[config.mk]
export PLATFORM = asap7
export DESIGN_NAME = serial_tx
export DESIGN_NICKNAME = d
export VERILOG_FILES = /design/src/rtl/serial_tx.sv
export SDC_FILE = /design/constraint.sdc
export NUM_CORES = 1
export LEC_CHECK = 0
export ABC_AREA = 0
export ABC_CLOCK_PERIOD_IN_PS = 535
export BUFFER_PORTS_ARGS = -buffer_cell BUFx2_ASAP7_75t_R
export CORE_MARGIN = 1
export CORE_UTILIZATION = 58
export CORNER = BC
export CTS_CLUSTER_SIZE = 14
export DETAILED_ROUTE_END_ITERATION = 6
export GPL_ROUTABILITY_DRIVEN = 0
export GPL_TIMING_DRIVEN = 0
export HOLD_SLACK_MARGIN = 8.0
export PLACE_DENSITY_LB_ADDON = 0.12
export SLEW_MARGIN = 20
export SYNTH_ARGS = -nofsm -noshare
export SYNTH_HDL_FRONTEND = slang
export SYNTH_SLANG_ARGS = --single-unit
[constraint.sdc]
# times in ps, capacitances in fF
create_clock -name sysclk -period 535 [get_ports sysclk]
set_clock_uncertainty 15 [all_clocks]
set_input_delay 53.5 -clock sysclk [delete_from_list [all_inputs] [get_ports sysclk]]
set_output_delay 53.5 -clock sysclk [all_outputs]
set_load 1 [all_outputs]
[src/rtl/serial_tx.sv]
// Register-programmed UART transmitter: 16-entry byte FIFO feeding an 8N1 serializer.
// tx_status = {overflow, busy, 25'b0, fifo_count}, registered one cycle behind internal state.
module serial_tx #(
  parameter int unsigned CLK_DIV = 427,
  parameter logic [7:0]  TX_ADDR = 8'h09
) (
  input  logic        sysclk,
  input  logic        reset,
  input  logic        reg_wen,
  input  logic [7:0]  reg_addr,
  input  logic [31:0] reg_wdata,
  output logic        txd,
  output logic [31:0] tx_status
);

  localparam int unsigned DEPTH  = 16;
  localparam int unsigned PTR_W  = 4;
  localparam int unsigned CNT_W  = 5;
  localparam int unsigned BAUD_W = 16;
  localparam logic [BAUD_W-1:0] BAUD_LAST = BAUD_W'(CLK_DIV - 1);
  localparam logic [CNT_W-1:0]  FULL      = CNT_W'(DEPTH);

  typedef enum logic [1:0] {IDLE, START, DATA, STOP} state_t;

  state_t            state;
  logic [7:0]        mem [DEPTH];
  logic [PTR_W-1:0]  wr_ptr;
  logic [PTR_W-1:0]  rd_ptr;
  logic [CNT_W-1:0]  count;
  logic              overflow;
  logic [BAUD_W-1:0] baud;
  logic [2:0]        bit_cnt;
  logic [7:0]        shift;

  logic wr_hit;
  logic flush;
  logic push;
  logic push_ok;
  logic pop;
  logic baud_done;
  logic unused_wdata;

  assign wr_hit    = reg_wen && (reg_addr == TX_ADDR);
  assign flush     = wr_hit && reg_wdata[31];
  assign push      = wr_hit && !reg_wdata[31];
  // A full FIFO still accepts a push when the head is leaving in the same cycle.
  assign pop       = (state == IDLE) && (count != '0) && !flush;
  assign push_ok   = push && ((count != FULL) || pop);
  assign baud_done = (baud == BAUD_LAST);
  assign unused_wdata = ^reg_wdata[30:8];

  // FIFO storage; contents are don't-care outside the count window, so no reset.
  always_ff @(posedge sysclk) begin
    if (!reset && push_ok) begin
      mem[wr_ptr] <= reg_wdata[7:0];
    end
  end

  // FIFO pointers, occupancy and sticky overflow.
  always_ff @(posedge sysclk) begin
    if (reset || flush) begin
      wr_ptr   <= '0;
      rd_ptr   <= '0;
      count    <= '0;
      overflow <= 1'b0;
    end else begin
      if (push_ok) begin
        wr_ptr <= wr_ptr + 1'b1;
      end
      if (pop) begin
        rd_ptr <= rd_ptr + 1'b1;
      end
      if (push && !push_ok) begin
        overflow <= 1'b1;
      end
      unique case ({push_ok, pop})
        2'b10:   count <= count + 1'b1;
        2'b01:   count <= count - 1'b1;
        default: ;
      endcase
    end
  end

  // Serializer FSM; txd is assigned on each transition so the line comes straight from a flop.
  always_ff @(posedge sysclk) begin
    if (reset) begin
      state   <= IDLE;
      txd     <= 1'b1;
      baud    <= '0;
      bit_cnt <= '0;
      shift   <= '0;
    end else begin
      unique case (state)
        IDLE: begin
          txd  <= 1'b1;
          baud <= '0;
          if (pop) begin
            shift <= mem[rd_ptr];
            state <= START;
            txd   <= 1'b0;
          end
        end
        START: begin
          if (baud_done) begin
            baud    <= '0;
            bit_cnt <= '0;
            state   <= DATA;
            txd     <= shift[0];
          end else begin
            baud <= baud + 1'b1;
          end
        end
        DATA: begin
          if (baud_done) begin
            baud <= '0;
            if (bit_cnt == 3'd7) begin
              state <= STOP;
              txd   <= 1'b1;
            end else begin
              bit_cnt <= bit_cnt + 1'b1;
              txd     <= shift[1];
              shift   <= {1'b0, shift[7:1]};
            end
          end else begin
            baud <= baud + 1'b1;
          end
        end
        STOP: begin
          if (baud_done) begin
            baud  <= '0;
            state <= IDLE;
            txd   <= 1'b1;
          end else begin
            baud <= baud + 1'b1;
          end
        end
        default: begin
          state <= IDLE;
          txd   <= 1'b1;
          baud  <= '0;
        end
      endcase
    end
  end

  // Status snapshot, one cycle behind the state it reports.
  always_ff @(posedge sysclk) begin
    if (reset) begin
      tx_status <= '0;
    end else begin
      tx_status <= {overflow, (state != IDLE), 25'b0, count};
    end
  end

endmodule

==> summary.txt, run 1 <==
Power and ir drop
  – Flop pwr share: 38.1%
  – Clk pwr share: 32.0%
  – Maximum vdd drop: 3.75 mV
  – Power per cell area: 10800 nW/um^2
  – Sw Ratio: 31.0%
  – Psw: 482 uW
  – Leak: 103 nW
  – Combinational share of power: 30.0%
  – Total power draw: 1.55 mW
  – Pint: 1.07 mW

Detailed routing
  – WL M3: 1150 um
  – Avg Vias per Cell: 7.11
  – Routed wire per std cell: 2.00 um
  – M2 wire length: 1080 um
  – DR DRC count: 0
  – 1st-pass router iterations: 4
  – Via count: 8736
  – Total routed wirelength: 2460 um
  – Starting DRT DRC Count: 195
  – Antenna-violating nets left: 0
  – WL M4: 190 um

Finish
  – Diodes inserted: 0
  – Final nets: 1150
  – # fillers: 1204
  – Synth-to-layout area growth: 10.9%
  – Share of cells above drive strength 1: 37.0%
  – Finished Layout Cells: 1228
  – Final Util: 64.9%
  – Post-route cell area: 144 sq um

STA
  – Max Clock Freq: 3270 MHz
  – Final Hold Viols: 0
  – Worst slew margin: 82.7%
  – Tcrit/Tclk final: 57.2%
  – Final Max Tran Viols: 0
  – Min Tclk post-route: 306 ps
  – Worst-margin pin slew: 55.4 ps
  – # setup viols final: 0
  – Setup_tns: 0 ps
  – RSZ-0062 raised after global routing: false

Synth
  – Most area-hungry cell type in the Yosys netlist: DFFHQNx1
  – Prevailing post-synth register cell: DFFHQNx1
  – Synthesized area per cell: 0.127 sq um
  – #FFs+latches synth: 183
  – Ys Warns: 1
  – Seq/Total Area, Yosys: 41.2%
  – Mapped Area: 129 sq um
  – Synth unique cells: 34
  – Mapped Cells: 1022
  – Most common cell in the netlist: NAND2x1
  – Post-synth top area share: 41.2%
  – Largest cells by area after synthesis: DFFHQNx1 (41%), NAND2x1 (15%), OA21x2 (11%)
  – Share of flip-flops with an asynchronous set or reset: 0%
  – Top post-synthesis cells by count: NAND2x1 (219), DFFHQNx1 (183), OA21x2 (136)

Floorplan
  – Num rows: 55
  – IO Count: 76
  – Starting Density: 58.5%
  – Chip Width: 16.9 um
  – Die ar.: 287 sq um
  – DIE HEIGHT: 16.9 um
  – Core ar.: 221 sq um

Placed design
  – # port buffers: 26
  – Hpwl dp: 1790 um
  – Dpl cell area: 136 sq um
  – Cells after DPL: 1182

CTS
  – Cts bufs inserted: 17
  – Setup repair bufs after CTS: 0
  – Post-CTS sizing: 0
  – # hold bufs at CTS: 11
  – Clk buf depth: 2
  – H-tree Lvls: 4
  – Clock insertion delay at the later pin of the skew report: 65 ps
  – Clock Sinks: 183
  – CTS tree: done
  – CTS clock-pin slew for the worst setup and hold paths: 16 ps
  – Clock root buffer: BUFx4

Global route
  – Vias in the first global route: 7968
  – Largest net degree at the start of global routing: 18
  – All-Layer GR Usage: 10.7%
  – Gr ovfl total: 0
  – Global-route wire length before repair: 3930 um

Worst setup path
  – Worst Setup End Kind: flop
  – Crit-path max cell delay: 51 ps
  – Worst Path Class, Setup: flop to flop
  – Top cell family by delay on the critical path: simple AND/OR/NAND/NOR gates
  – Crit path cell chain: AND4x2 -> AO21x1 -> AO31x2 -> INVx1 -> FAx1 -> INVx1 -> FAx1 -> XNOR2x2 -> OR3x1 -> AND3x1
  – CP max FO: 5
  – Buf+Inv Stages, Crit Path: 2
  – Reg2reg setup slack: 229 ps
  – Crit path max-delay cell type: DFFHQNx1
  – Worst setup SP type: flop
  – Levels on crit path: 10
  – Critical Path RT: 579 ps
  – R2r worst-path depth: 10
  – Worst EP arrival: 350 ps

Flow run
  – Max-cap viol count: 0

Min path
  – Worst Hold Class: input pin to flop
  – Hold Crit Depth: 3

Outcome
  – Status: complete, no violations
## registers in the layout (all words and copies together), names as in the netlist, named ones only
register,count
count,5
bit_cnt,3
txd,1
overflow,1
mem,128
state,2
shift,8
baud,16
rd_ptr,4
wr_ptr,4
tx_status,7
## kinds of logic (layout without fill, tap and decap cells)
| kind of cell | Yosys count | after routing | share of synthesized area [%] |
|---|---|---|---|
| flip-flops | 183 | 183 | 41.2 |
| XOR/XNOR | 8 | 8 | 0.991 |
| other | 1 | 25 | 0.0338 |
| buffers and inverters | 208 | 280 | 10.9 |
| adder cells (fa/ha/maj) | 2 | 2 | 0.315 |
| AO/OA/AOI/OAI | 240 | 240 | 20.1 |
| AND/OR/NAND/NOR | 380 | 380 | 26.4 |
## path summary, 6_finish.rpt
path	startpoint	endpoint
hold / removal	reg_wdata[4]	mem[9][4]
setup reg to reg	count[2]	count[3]
setup / recovery	count[2]	count[3]
hold reg to reg	overflow	tx_status[31]
## per-stage QoR
step	worst slack, ps	hold slack [ps]
2_1_floorplan	244	21.0
3_3_place_gp	227	21.8
3_5_place_dp	225	22.1
4_1_cts	230	8.74
5_1_grt	218	8.06
6_report	229	10.9
## area by class of cell
cell class / instances / area, sq um / area share (%)
multi-input combinational: 630 / 61.9 / 43.1
sequential: 183 / 53.4 / 37.2
buffer: 101 / 9.48 / 6.60
clock buffer: 21 / 4.91 / 3.42
inverter: 107 / 4.68 / 3.26
tap: 110 / 3.21 / 2.23
timing repair buffer: 40 / 2.92 / 2.03
clock inverter: 11 / 1.98 / 1.38
tie: 25 / 1.09 / 0.762
## worst min-delay path, stage by stage
cell	delay, ps
BUFx2	10
BUFx2	19
OA21x2	19
## placed cells by master (no fill, tap or decap), drive strengths merged, types with 6 or more instances in the layout
cell,n
NAND2,219
DFFHQN,183
BUF,162
OA21,136
INV,114
OA211,67
OR3,40
AND3,38
TIELO,25
OR4,22
NOR2,14
AO21,13
AND2,13
OR2,12
AND4,11
OAI21,7
OR5,6
## power groups by stage
stage                     clock network, mW  logic, mW  registers (mW)
final                                 0.497      0.466           0.591
after global routing                  0.515      0.485           0.593
after CTS                             0.500      0.465           0.592
after detailed placement                  0      0.462           0.610
after global placement                    0      0.460           0.610
after floorplan                           0      0.396           0.608
## layer usage
layer	GRT usage [%]	vias up	share of wire, %
M2	27.2	4799	44
M3	20.6	383	47
M6	0	0	0
M7	0	-	0
M5	2.29	0	1.8
M4	2.01	44	7.7
M1	-	3510	-
No activity file was read; power rests on OpenSTA's default activity.
==> run 2, diff against run 1 <==
- ABC_AREA: 0 -> 1
- ABC_CLOCK_PERIOD_IN_PS: 535 -> 246
- CORE_UTILIZATION: 58 -> 56
- clock period: 535 -> 246 ps (I/O delays scaled with it)
==> summary.txt, run 2 <==
STA
  – Setup_tns: -5.04 ps (-5.04 ps)
  – RSZ-0062 raised after global routing: true
  – Setup WS post-layout: -5.04 ps (-234 ps)
  – Final Max Tran Viols: 0 (unchanged)
  – Worst-margin pin slew: 85.6 ps (+30.2 ps)
  – Max Clock Freq: 3980 MHz (+22%)
  – Fin Hold WS: 11.2 ps (+0.319 ps)
  – Final Hold Viols: 0 (unchanged)
  – Min Tclk post-route: 251 ps (-54.8 ps)
  – # setup viols final: 1 (+1)
  – Tcrit/Tclk final: 102% (+45 points)
  – Worst slew margin: 73.3% (-9.4 points)

Worst setup path
  – Crit path max-delay cell type: DFFHQNx2
  – Reg2reg setup slack: -5 ps (-234 ps)
  – Worst Path Class, Setup: flop to flop
  – Critical Path RT: 290 ps (-290 ps)
  – Worst setup SP type: flop
  – R2r worst-path depth: 11 (+1)
  – Crit-path max cell delay: 43 ps (-7 ps)
  – Worst Setup End Kind: flop
  – Worst EP arrival: 295 ps (-55 ps)
  – Cell mode on critical path: FAx1
  – Crit path cell chain: AND4x2 -> AOI21x1 -> NAND2x2 -> INVx3 -> FAx1 -> INVx1 -> FAx1 -> AND3x1 -> OAI21x1 -> AND2x2 -> NOR2x1
  – CP max FO: 2 (-3)
  – Worst R2R Start: count[3]
  – Worst R2R End: count[3]

Detailed routing
  – Starting DRT DRC Count: 166 (-15%)
  – Avg Vias per Cell: 7.12 (+0.15%)
  – Total routed wirelength: 3520 um (+43%)
  – Routed wire per std cell: 2.23 um (+11%)
  – DR DRC count: 0 (unchanged)
  – 1st-pass router iterations: 4 (unchanged)
  – Antenna-violating nets left: 0 (unchanged)
  – Via count: 11.3k (+29%)

Synth
  – Most common cell in the netlist: INVx1
  – Mapped Cells: 1313 (+28%)
  – Most area-hungry cell type in the Yosys netlist: DFFHQNx1
  – Share of flip-flops with an asynchronous set or reset: 0% (unchanged)
  – Synthesized area per cell: 0.123 sq um (-3.2%)
  – Prevailing post-synth register cell: DFFHQNx1
  – Largest cells by area after synthesis: DFFHQNx1 (33%), OAI21x1 (14%), NAND3x1 (11%)
  – Synth unique cells: 36 (+5.9%)
  – #FFs+latches synth: 183 (unchanged)
  – Ys Warns: 1 (unchanged)
  – Post-synth top area share: 33.2% (-8.1 points)
  – Seq/Total Area, Yosys: 33.2% (-8.1 points)
  – Top post-synthesis cells by count: INVx1 (211), OAI21x1 (188), DFFHQNx1 (183)
  – Mapped Area: 161 sq um (+24%)

Outcome
  – Failing checks: negative setup slack
  – Status: finished with violations

CTS
  – CTS clock-pin slew for the worst setup and hold paths: 14 ps (-2 ps)
  – Clk buf depth: 2 (unchanged)
  – H-tree Lvls: 4 (unchanged)
  – CTS tree: done
  – Clock root buffer: BUFx4
  – Clock Sinks: 183 (unchanged)
  – Cts bufs inserted: 17 (unchanged)
  – Clock insertion delay at the later pin of the skew report: 66 ps (about the same)

Finish
  – Most common cell after layout, fill and taps aside: INVx1
  – # fillers: 1583 (+31%)
  – Area occupied by multi-input gates: 87.1 sq um (+41%)
  – Final nets: 1487 (+29%)
  – Share of cells above drive strength 1: 21.2% (-16 points)
  – Top Registers: mem: 128 flops, baud: 16 flops, shift: 8 flops
  – Most frequent cells in the layout: INVx1 (209), OAI21x1 (188), DFFHQNx1 (181), NAND2x1 (179), BUFx2 (156)
  – Top reg by flops: mem
  – Max reg flops: 128 (unchanged)
  – Synth-to-layout area growth: 11.4%
  – Diodes inserted: 0 (unchanged)
  – Storage element area: 53.4 sq um (about the same)

Global route
  – Global-route wire length before repair: 5350 um (+36%)
  – Largest net degree at the start of global routing: 17 (-1)
  – All-Layer GR Usage: 12.0% (+1.3 points)
  – Gr ovfl total: 0 (unchanged)
  – Vias in the first global route: 9877 (+24%)

Floorplan
  – Num rows: 62 (+13%)
  – Chip Width: 19.0 um (+12%)
  – Die ar.: 359 sq um (+25%)
  – Core ar.: 283 sq um (+28%)
  – Starting Density: 56.9% (-1.6 points)
  – IO Count: 76 (unchanged)
  – DIE HEIGHT: 19.0 um (+12%)

Placed design
  – Hpwl dp: 2570 um (+43%)
  – # port buffers: 18 (-31%)

Min path
  – Worst Hold Launch: reset
  – Hold Crit Depth: 6 (+3)
  – Worst Hold Class: input pin to flop
  – WHS Endpoint: tx_status[31]

Power and ir drop
  – Leak: 120 nW (+16%)
  – Power per cell area: 21100 nW/um^2 (+95%)
  – Maximum vdd drop: 12.6 mV (+240%)

Flow run
  – Max-cap viol count: 0 (unchanged)
[run 2: kinds of logic after synthesis]
family,Yosys count,synth area share [%]
DFF,183,33.2
buffers and inverters,336,12.9
AOI/OAI and AO/OA,368,24.7
other,1,0.0272
xor gates and xnor gates,2,0.199
adders and majority gates,2,0.254
and+or+nand+nor,421,28.8
[run 2: worst max path at each step]
stage,startpoint,endpoint,slack [ps],cells past startpoint
after CTS,count[2],count[3],-8,11
after detailed placement,count[2],count[3],-45,11
after floorplan,count[2],count[3],-30,11
after global placement,count[2],count[3],-43,11
final,count[3],count[3],-5,11
after global routing,count[3],count[3],-13,11
[run 2: final cells by class]
cell class	count	area share (%)
flip-flops and latches	183	29.8
inverters	216	5.38
multi-input cells	793	48.6
well taps	124	2.02
plain buffers	119	6.35
tie cells	25	0.610
clock inverters	9	0.602
clock buffers	23	2.87
repair buffers	87	3.83
[run 2: power breakdown]
group          leakage, nW  internal, mW  switching (mW)  total, mW
clock network         5.65         0.619           0.473       1.09
registers             30.2          1.24          0.0411       1.28
logic                 84.5         0.568           0.841       1.41
[run 2: worst max-delay path: cells and delay by family (launching register included)]
family                     cells  cell delay (ps)
buffers and inverters          2               25
adders and majority gates      2               45
and+or+nand+nor                5               93
DFF                            1               43
AOI/OAI and AO/OA              2               22
[run 2: layer usage]
layer | wire [um] | track usage (%) | part of all wire [%]
M2 | 1470 | 30.2 | 42
M3 | 1650 | 23.0 | 47
M4 | 336 | 3.05 | 9.5
M5 | 56 | 2.20 | 1.6
M6 | 0 | 0 | 0
M7 | 0 | 0 | 0
[run 2: what timing repair did]
action / in CTS / in global routing
pin swaps: 7 / 23
cloned: 0 / 3
gates resized for setup: 11 / 17
hold buffers: 49 / 0
endpoints found under the hold margin: 161 / 0
setup endpoints to repair: 15 / 98
setup buffers: 10 / 7
[run 2: through the flow]
| step | instances | worst slack, ps | power, mW | utilization, % | instance area, sq um |
|---|---|---|---|---|---|
| final | 1579 | -5.04 | 3.78 | 63.4 | 179 |
| after global routing | 1579 | -13.3 | 3.88 | 63.4 | 179 |
| after detailed placement | 1479 | -45.0 | 2.63 | 59.0 | 167 |
| after global placement | 1479 | -42.8 | 2.62 | 59.0 | 167 |
| after floorplan | 1337 | -29.8 | 2.47 | - | 162 |
| after CTS | 1570 | -8.06 | 3.77 | 62.9 | 178 |
==> run 3, diff against run 2 <==
- PLACE_DENSITY: not set -> 0.79
- PLACE_DENSITY_LB_ADDON: 0.12 -> not set
==> summary.txt, run 3 (synthesis gave the netlist of run 2 again) <==
Outcome
  – Status: finished with violations
  – Failing checks: negative setup slack

Power and ir drop
  – Leak: 120 nW (about the same)
  – Power per cell area: 21100 nW/um^2 (about the same)
  – Sw Ratio: 36.8% (+0.94 points)
  – Maximum vdd drop: 13.6 mV (+7.6%)
  – Flop pwr share: 33.7% (about the same)
  – Total power draw: 3.79 mW (+0.38%)
  – Combinational share of power: 37.4% (about the same)
  – Psw: 1.40 mW (+3.0%)
  – Clk pwr share: 29.0% (about the same)
  – Pint: 2.40 mW (-1.1%)

Global route
  – Gr ovfl total: 0 (unchanged)
  – Global-route wire length before repair: 5240 um (-2.1%)
  – Vias in the first global route: 9970 (+0.94%)
  – Largest net degree at the start of global routing: 19 (+2)
  – All-Layer GR Usage: 11.5% (-0.47 points)

Floorplan
  – Chip Width: 19.0 um (unchanged)
  – IO Count: 76 (unchanged)
  – Starting Density: 56.9% (unchanged)
  – Die ar.: 359 sq um (unchanged)
  – Core ar.: 283 sq um (unchanged)
  – Num rows: 62 (unchanged)
  – DIE HEIGHT: 19.0 um (unchanged)

STA
  – Tcrit/Tclk final: 101% (-1.1 points)
  – Max Clock Freq: 4030 MHz (+1.1%)
  – Min Tclk post-route: 248 ps (-2.66 ps)
  – Final Hold Viols: 0 (unchanged)
  – Worst-margin pin slew: 85.7 ps (+0.127 ps)
  – Setup_tns: -2.38 ps (+2.66 ps)
  – Worst slew margin: 73.2% (about the same)
  – RSZ-0062 raised after global routing: true
  – # setup viols final: 1 (unchanged)
  – Final Max Tran Viols: 0 (unchanged)
  – Setup WS post-layout: -2.38 ps (+2.66 ps)

Worst setup path
  – Crit path max-delay cell type: DFFHQNx2
  – Reg2reg setup slack: -2 ps (+3 ps)
  – Critical Path RT: 290 ps (about the same)
  – Worst R2R Start: count[3]
  – R2r worst-path depth: 11 (unchanged)
  – Worst R2R End: count[3]
  – Worst setup SP type: flop
  – Worst Setup End Kind: flop
  – CP max FO: 2 (unchanged)
  – Crit-path max cell delay: 43 ps (about the same)
  – Crit path cell chain: AND4x2 -> AOI21x1 -> NAND2x2 -> INVx3 -> FAx1 -> INVx1 -> FAx1 -> AND3x1 -> OAI21x1 -> AND2x2 -> NOR2x1
  – Cell mode on critical path: FAx1
  – Worst Path Class, Setup: flop to flop
  – Worst EP arrival: 293 ps (-2 ps)

Detailed routing
  – Antenna-violating nets left: 0 (unchanged)
  – Avg Vias per Cell: 7.15 (+0.34%)
  – Total routed wirelength: 3410 um (-3.2%)
  – Starting DRT DRC Count: 227 (+37%)
  – M2 wire length: 1310 um (-11%)
  – WL M3: 1680 um (+1.5%)
  – DR DRC count: 0 (unchanged)
  – WL M4: 365 um (+8.6%)
  – Routed wire per std cell: 2.15 um (-3.5%)
  – Via count: 11.3k (+0.60%)
  – 1st-pass router iterations: 4 (unchanged)

Min path
  – Hold Crit Depth: 7 (+1)
  – WHS Endpoint: overflow
  – Worst Hold Launch: reg_wdata[31]
  – Worst Hold Class: input pin to flop

CTS
  – Clock root buffer: BUFx4
  – Clk buf depth: 2 (unchanged)
  – H-tree Lvls: 4 (unchanged)
  – Clock Sinks: 183 (unchanged)
  – CTS tree: done
  – Clock insertion delay at the later pin of the skew report: 67 ps (about the same)
  – CTS clock-pin slew for the worst setup and hold paths: 15 ps (about the same)
  – Cts bufs inserted: 17 (unchanged)

Finish
  – Area occupied by multi-input gates: 87.0 sq um (about the same)
  – Most frequent cells in the layout: INVx1 (209), OAI21x1 (188), DFFHQNx1 (181), NAND2x1 (179), BUFx2 (155)
  – Final nets: 1491 (+0.27%)
  – Max reg flops: 128 (unchanged)
  – Share of cells above drive strength 1: 21.3% (+0.15 points)
  – Final Util: 63.7% (+0.29 points)
  – Top Registers: mem: 128 flops, baud: 16 flops, shift: 8 flops
  – Top reg by flops: mem
  – Post-route cell area: 180 sq um (+0.46%)
  – Diodes inserted: 0 (unchanged)
  – Most common cell after layout, fill and taps aside: INVx1
  – Synth-to-layout area growth: 11.9%
  – Storage element area: 53.4 sq um (unchanged)
  – # fillers: 1407 (-11%)

Flow run
  – Max-cap viol count: 0 (unchanged)

Placed design
  – Dpl cell area: 167 sq um (unchanged)
  – Hpwl dp: 2480 um (-3.4%)
  – # port buffers: 18 (unchanged)
  – Setup WS pre-CTS: -43.8 ps (+1.21 ps)
## run 3: worst max path at each step
stage                   from  endpoint  slack [ps]  cells after the start
finish              count[3]  count[3]          -2                     11
global placement    count[2]  count[3]         -42                     11
detailed placement  count[2]  count[3]         -44                     11
floorplan           count[2]  count[3]         -30                     11
CTS                 state[0]  count[3]          -3                     13
global route        count[3]  count[3]         -11                     11
## run 3: metrics by stage
step	hold WS, ps	instances
2_1_floorplan	20.9	1337
3_3_place_gp	22.5	1479
3_5_place_dp	22.7	1479
4_1_cts	8.31	1571
5_1_grt	9.11	1583
6_report	10.2	1583
## run 3: final cells by class
type                       count  area share (%)
buffer                       119            6.26
clock buffer                  20            2.60
clock inverter                12            1.25
inverter                     216            5.35
multi-input combinational    793            48.3
sequential                   183            29.6
tap                          124            2.01
tie                           25           0.607
timing repair buffer          91            3.97
## run 3: timing repair
item,CTS,global route
hold buffers,48,0
gates resized for setup,2,18
setup buffers,12,7
hold endpoints to repair,166,0
pin swaps,8,4
cloned,0,6
setup endpoints to repair,8,85
## run 3: power by group through the flow
stage	Sequential, mW	Combinational, mW	Clock (mW)
final	1.28	1.42	1.10
after global routing	1.28	1.47	1.13
after CTS	1.28	1.40	1.10
after detailed placement	1.33	1.30	0
after global placement	1.33	1.29	0
after floorplan	1.32	1.15	0
## run 3: routing by layer
metal	GRT usage, %	up-vias	part of all wire [%]
M3	23.3	676	49
M6	0	0	0
M5	1.91	0	1.6
M2	28.2	6183	38
M4	2.38	62	11
M7	0	-	0
M1	-	4396	-
## run 3: critical path, delay by kind of cell, from the launching register on
family,cells,cell delay [ps]
AO/OA/AOI/OAI,2,23
adder cells (fa/ha/maj),2,43
buffers and inverters,2,24
flip-flops,1,43
AND/OR/NAND/NOR,5,92
